### src/rtl/opsum_post_proc.sv
// opsum_post_proc: post-processing between the conv_unit opsum FIFO and the GLB.
// For each 32-bit psum it adds an optional bias, applies an optional ReLU, and
// requantizes to int8 (multiply, round-half-up right shift, saturate). Four int8
// results are packed little-endian into one 32-bit word. Each word is written to
// consecutive GLB word addresses.
//
// Ports:
//   clk, rst_n            clock (rising edge), asynchronous active-low reset
//   start_i               1-cycle pulse; latches the config and starts a pass (only in IDLE)
//   base_addr_i, total_i  first GLB word address; number of psums in the pass
//   bias_en_i, bias_i     optional signed bias added to every psum
//   relu_en_i             clamp negative sums to zero before requantization
//   mult_i, shift_i       requant multiplier (unsigned) and rounding right shift
//   opsum_valid_i/_data_i psum stream from the opsum FIFO
//   opsum_ready_o         pop strobe; a transfer happens when valid & ready
//   glb_grant_i           GLB accepts the presented write this cycle
//   glb_web_o             byte write enables, active-low (4'hF = idle)
//   glb_addr_o            GLB word address
//   glb_write_data_o      packed int8 x4; lane k is bits [8k+7:8k]
//   busy_o, done_o        pass in progress; 1-cycle end-of-pass pulse
module opsum_post_proc #(
    parameter int unsigned DATA_W  = 32,
    parameter int unsigned ADDR_W  = 32,
    parameter int unsigned MULT_W  = 16,
    parameter int unsigned SHIFT_W = 5
) (
    input  logic               clk,
    input  logic               rst_n,
    input  logic               start_i,
    input  logic [ADDR_W-1:0]  base_addr_i,
    input  logic [15:0]        total_i,
    input  logic               bias_en_i,
    input  logic [DATA_W-1:0]  bias_i,
    input  logic               relu_en_i,
    input  logic [MULT_W-1:0]  mult_i,
    input  logic [SHIFT_W-1:0] shift_i,
    input  logic               opsum_valid_i,
    input  logic [DATA_W-1:0]  opsum_data_i,
    output logic               opsum_ready_o,
    input  logic               glb_grant_i,
    output logic [3:0]         glb_web_o,
    output logic [ADDR_W-1:0]  glb_addr_o,
    output logic [DATA_W-1:0]  glb_write_data_o,
    output logic               busy_o,
    output logic               done_o
);

    localparam int unsigned PROD_W = DATA_W + MULT_W + 2;
    localparam logic signed [PROD_W-1:0] QMAX = 127;
    localparam logic signed [PROD_W-1:0] QMIN = -128;

    typedef enum logic [1:0] {StIdle, StRun, StFlush, StDone} state_e;

    state_e state_q, state_d;

    // Pass configuration, latched on start
    logic [ADDR_W-1:0]  base_q;
    logic [15:0]        total_q;
    logic               bias_en_q, relu_en_q;
    logic [DATA_W-1:0]  bias_q;
    logic [MULT_W-1:0]  mult_q;
    logic [SHIFT_W-1:0] shift_q;

    logic [15:0]        in_cnt_q, out_cnt_q, word_cnt_q;
    logic               s1_valid_q, s2_valid_q;
    logic signed [DATA_W:0] s1_sum_q;
    logic [7:0]         s2_q_q;
    logic [DATA_W-1:0]  pack_q;

    logic                    pending, stall, accept, start_ok;
    logic signed [DATA_W:0]  sum_d;
    logic signed [PROD_W-1:0] prod, rnd, r;
    logic [7:0]              q_d;
    logic [1:0]              lane;
    logic                    last, pack_en, fire;
    logic [DATA_W-1:0]       word_d;
    logic [3:0]              web_d;

    // Datapath and handshake
    always_comb begin
        pending       = (glb_web_o != 4'hF);
        stall         = pending & ~glb_grant_i;
        opsum_ready_o = (state_q == StRun) && (in_cnt_q < total_q) && !stall;
        accept        = opsum_valid_i & opsum_ready_o;
        start_ok      = (state_q == StIdle) && start_i;

        sum_d = {opsum_data_i[DATA_W-1], opsum_data_i}
              + (bias_en_q ? {bias_q[DATA_W-1], bias_q} : '0);
        if (relu_en_q && sum_d[DATA_W]) sum_d = '0;

        prod = PROD_W'(s1_sum_q) * PROD_W'($signed({1'b0, mult_q}));
        rnd  = (shift_q == '0) ? '0 : (PROD_W'(1) << (shift_q - SHIFT_W'(1)));
        r    = (prod + rnd) >>> shift_q;
        if (r > QMAX)      q_d = 8'h7F;
        else if (r < QMIN) q_d = 8'h80;
        else               q_d = r[7:0];

        lane    = out_cnt_q[1:0];
        last    = (out_cnt_q == total_q - 16'd1);
        pack_en = s2_valid_q & ~stall;
        fire    = pack_en & ((lane == 2'd3) | last);
        word_d  = pack_q | (DATA_W'(s2_q_q) << {lane, 3'b000});
        // Active-low enables for lanes 0..lane
        unique case (lane)
            2'd0:    web_d = 4'b1110;
            2'd1:    web_d = 4'b1100;
            2'd2:    web_d = 4'b1000;
            default: web_d = 4'b0000;
        endcase
    end

    // Next-state and status outputs
    always_comb begin
        state_d = state_q;
        busy_o  = (state_q == StRun) || (state_q == StFlush);
        done_o  = (state_q == StDone);
        unique case (state_q)
            StIdle:  if (start_i) state_d = (total_i == '0) ? StDone : StRun;
            StRun:   if (in_cnt_q == total_q) state_d = StFlush;
            StFlush: if (!s1_valid_q && !s2_valid_q && !pending) state_d = StDone;
            default: state_d = StIdle;
        endcase
    end

    always_ff @(posedge clk or negedge rst_n) begin
        if (!rst_n) begin
            state_q          <= StIdle;
            base_q           <= '0;
            total_q          <= '0;
            bias_en_q        <= 1'b0;
            relu_en_q        <= 1'b0;
            bias_q           <= '0;
            mult_q           <= '0;
            shift_q          <= '0;
            in_cnt_q         <= '0;
            out_cnt_q        <= '0;
            word_cnt_q       <= '0;
            s1_valid_q       <= 1'b0;
            s2_valid_q       <= 1'b0;
            s1_sum_q         <= '0;
            s2_q_q           <= '0;
            pack_q           <= '0;
            glb_web_o        <= 4'hF;
            glb_addr_o       <= '0;
            glb_write_data_o <= '0;
        end else begin
            state_q <= state_d;
            if (start_ok) begin
                base_q     <= base_addr_i;
                total_q    <= total_i;
                bias_en_q  <= bias_en_i;
                relu_en_q  <= relu_en_i;
                bias_q     <= bias_i;
                mult_q     <= mult_i;
                shift_q    <= shift_i;
                in_cnt_q   <= '0;
                out_cnt_q  <= '0;
                word_cnt_q <= '0;
                pack_q     <= '0;
            end
            if (accept) in_cnt_q <= in_cnt_q + 16'd1;
            // Whole pipe freezes while a presented write waits for grant
            if (!stall) begin
                s1_valid_q <= accept;
                s1_sum_q   <= sum_d;
                s2_valid_q <= s1_valid_q;
                s2_q_q     <= q_d;
            end
            if (pack_en) begin
                out_cnt_q <= out_cnt_q + 16'd1;
                pack_q    <= fire ? '0 : word_d;
            end
            // A new word may replace one being granted in the same cycle
            if (fire) begin
                glb_web_o        <= web_d;
                glb_addr_o       <= base_q + ADDR_W'(word_cnt_q);
                glb_write_data_o <= word_d;
                word_cnt_q       <= word_cnt_q + 16'd1;
            end else if (pending && glb_grant_i) begin
                glb_web_o <= 4'hF;
            end
        end
    end

endmodule

### config.mk
export PLATFORM = asap7
export DESIGN_NAME = opsum_post_proc
export DESIGN_NICKNAME = d
export VERILOG_FILES = /design/src/rtl/opsum_post_proc.sv
export SDC_FILE = /design/constraint.sdc
export NUM_CORES = 2
export LEC_CHECK = 0
export BUFFER_PORTS_ARGS = -buffer_cell BUFx2_ASAP7_75t_R
export CAP_MARGIN = 10
export CORE_ASPECT_RATIO = 1.1
export CORE_UTILIZATION = 50
export CORNER = TC
export CTS_CLUSTER_DIAMETER = 25
export DETAILED_ROUTE_END_ITERATION = 16
export PLACE_DENSITY = 0.72
export SKIP_LAST_GASP = 1
export SYNTH_ARGS = -nofsm -noshare
export SYNTH_HDL_FRONTEND = slang
export SYNTH_SLANG_ARGS = --single-unit
### constraint.sdc
# times in ps, capacitances in fF
create_clock -name clk -period 1220 [get_ports clk]
set_input_delay 183 -clock clk [delete_from_list [all_inputs] [get_ports clk]]
set_output_delay 183 -clock clk [all_outputs]
set_load 3 [all_outputs]
==> results_dict.tcl <==
set metrics [dict create \
    io_pins 211 \
    stdcell_area_um2 659 \
    core_area_um2 1210 \
    critPathMostFrequentCell "FAx1" \
    synth-main-ff-cell "DFFASRHQNx1" \
    area_delta_synth_final_pct 8.10 \
    end_kind "register" \
    clk_path_buf_depth 3 \
    hold_class "reg -> reg" \
    ys_top_cells_by_area "DFFASRHQNx1 18%, FAx1 17%, NOR2x1 9.5%" \
    arrival_ps 1281 \
    n_fill_cell 6319 \
    cp_slowest_cell "DFFASRHQNx1" \
    required_ps 1302 \
    finalWorstSetupSlack_ps 21.8 \
    maxCapViolations 0 \
    dp_hpwl_mm 10.9 \
    synth_cells 5203 \
    first_global_vias 41400 \
    hold_slack_ps 55.8 \
    route.detailed.drc 0 \
    fin_crit_ps 1198 \
    vias 44700 \
    place_congestion 0.607 \
    cts_buffers 18 \
    whs_endpoint "pack_q[5]$_DFFE_PN0P_" \
    netlist.area_leader.share 0.184 \
    synth_warnings 1 \
    yosysSeqAreaShare 0.184 \
    dieArea_um2 1360 \
    start_util 0.503 \
    yosysUniqueCellTypes 48 \
    drv_slew 0 \
    synth.avg_cell_area_um2 0.117 \
    netlist_area_um2 609 \
    dr_wl_m3_mm 6.97 \
    synth_seq_cells 296 \
    r2r_cells 30 \
    die_width_um 35.3 \
    synthAdderAreaFrac 0.188 \
    grt_pass1_wl_mm 21.2 \
    htreeDepth 1 \
    synth-xor-area-share 0.0860 \
    grt_max_degree 130 \
    synthArstFlopShare 1.00 \
    hold_viol 0 \
    hp-start "pack_q[5]$_DFFE_PN0P_" \
    vias_per_cell 7.43 \
    post_drt_wl_per_cell_um 2.23 \
    slew_headroom 0.147 \
    clkSinkCount 296 \
    fin_util 0.544 \
    placedInstanceArea_um2 640 \
    grt.overflow.total 0 \
    grtUsageTotal 0.117 \
    clk_latency_ps 97 \
    worstReg2RegEnd "s2_q_q[2]$_DFFE_PN0N_" \
    status "finished, final reports clean" \
    wl_m4_mm 1.61 \
    wl_m2_mm 4.52 \
    finalCritPeriodShare 0.982 \
    final_nets 6300 \
    die_h_um 38.6 \
    yosys.area_share.simple 0.233 \
    criticalPathCategory "reg -> reg" \
    holdBufCountCts 0 \
    setup_viol 0 \
    slowest_delay_ps 78 \
    critPathMaxFanout 13 \
    cts_tree "built" \
    routed_wl_mm 13.4 \
    rows 135 \
    cts.clk_slew.worst_paths_ps 17 \
    diodes 0 \
    ant_nets 0 \
    worst_pin_slew_ps 273 \
    synth_comb_area_leader "simple AND/OR/NAND/NOR gates" \
    hold_depth 1 \
    firstDrtPassIters 6 \
    dr.first_iter.drc_count 1314 \
    reg2reg_slack_ps 22 \
    place_ws_ps 10.7 \
    finalClockSkew_ps 11.0 \
    cts_root_buf "BUFx8" \
    synth-compound-area-share 0.192 \
    io_buffer_count 210 \
    max_freq_ghz 0.835 \
    synth_area_leader_cell "DFFASRHQNx1" \
    drive_gt1_frac 0.295 \
    cp-start-kind "register" \
    r2r-start "mult_q[2]$_DFFE_PN0P_" \
]
Yosys cell counts, drive strengths merged (145+ instances only):
cell type	instances
INV	1072
FA	499
OR2	226
OR3	151
BUF	334
NOR2	666
AO21	288
DFFASRHQN	296
OA21	145
NAND2	157
AND2	176
XNOR2	222
cells by family (layout without fill, tap and decap cells):
family / Yosys count / in the layout
simple gates: 1588 / 1588
compound gates: 990 / 990
flops: 296 / 296
buf+inv: 1406 / 1581
fa+ha+maj: 596 / 596
xor+xnor: 326 / 326
other cells: 1 / 296
worst max-delay path by stage:
stage,startpoint,endpoint,slack [ps],cells after the start
floorplan,shift_q[2]$_DFFE_PN0P_,s2_q_q[6]$_DFFE_PN0N_,3,33
global placement,s1_sum_q[31]$_DFFE_PN0N_,s2_q_q[6]$_DFFE_PN0N_,24,29
detailed placement,s1_sum_q[4]$_DFFE_PN0N_,s2_q_q[6]$_DFFE_PN0N_,11,30
CTS,s1_sum_q[31]$_DFFE_PN0N_,s2_q_q[6]$_DFFE_PN0N_,1,31
global route,mult_q[2]$_DFFE_PN0P_,s2_q_q[3]$_DFFE_PN0N_,-3,31
finish,mult_q[2]$_DFFE_PN0P_,s2_q_q[2]$_DFFE_PN0N_,22,30
through the flow:
stage,std cells,setup TNS [ps]
after floorplan,5498,0
after global placement,5876,0
after detailed placement,5876,0
after CTS,5908,0
after global routing,6011,-17.6
final,6011,0
worst max-delay path: cells and delay by family, from the launching register on:
family                     cells  cell delay [ps]
xor gates and xnor gates       1               30
buffers and inverters          6              148
DFF                            1               78
adders and majority gates      9              409
AOI/OAI and AO/OA              8              275
and+or+nand+nor                6              234
layer usage:
metal / global-route usage / vias up
M3: 0.251 / 3135
M6: 0 / 0
M5: 0.0165 / 4
M4: 0.0220 / 248
M2: 0.282 / 25400
M1: - / 15900
M7: 0 / -
what timing repair did:
action,CTS,global route
setup endpoints to repair,0,7
hold endpoints to repair,0,0
setup buffers,0,99
gates resized for setup,0,22
cell usage in the layout (no fill, tap or decap), types with 15 or more instances in the layout:
master       count
AO22x1          22
OA21x2         145
AOI21x1         85
AOI211x1        19
AOI221x1        19
AOI22x1         17
DFFASRHQNx1    296
AO211x2         16
BUFx2          210
OA211x2        119
AO32x1          37
NOR2x1         661
AO221x1         32
INVx1         1069
AO21x1         283
OAI21x1         82
MAJx2           97
AND4x1          30
TIEHIx1        296
AND3x1          99
XNOR2x2        216
OR2x2          226
AND2x2         175
OAI22x1         62
BUFx16f         15
BUFx6f          49
BUFx3          206
FAx1           499
XOR2x2         103
OR3x1          151
NAND2x1        157
OR4x1           43
layout make-up:
cell class / count / area (um^2) / area share
Sequential cell: 296 / 112 / 0.170
Tie cell: 296 / 12.9 / 0.0197
Clock inverter: 10 / 1.84 / 0.00279
Inverter: 1072 / 46.9 / 0.0712
Multi-Input combinational cell: 3500 / 426 / 0.647
Clock buffer: 22 / 5.93 / 0.00901
Tap cell: 338 / 9.86 / 0.0150
Timing Repair Buffer: 477 / 43.1 / 0.0654
flip-flops by register name, summed over array words and instances (netlist names), 32 cells and up:
| name | count |
|---|---|
| pack_q | 32 |
| base_q | 32 |
| glb_write_data_o | 32 |
| bias_q | 32 |
| glb_addr_o | 32 |
| s1_sum_q | 33 |
Power is left out: the tool's default activity adds up to more than one toggle a clock period on the data nets, which glitch-free logic cannot reach.
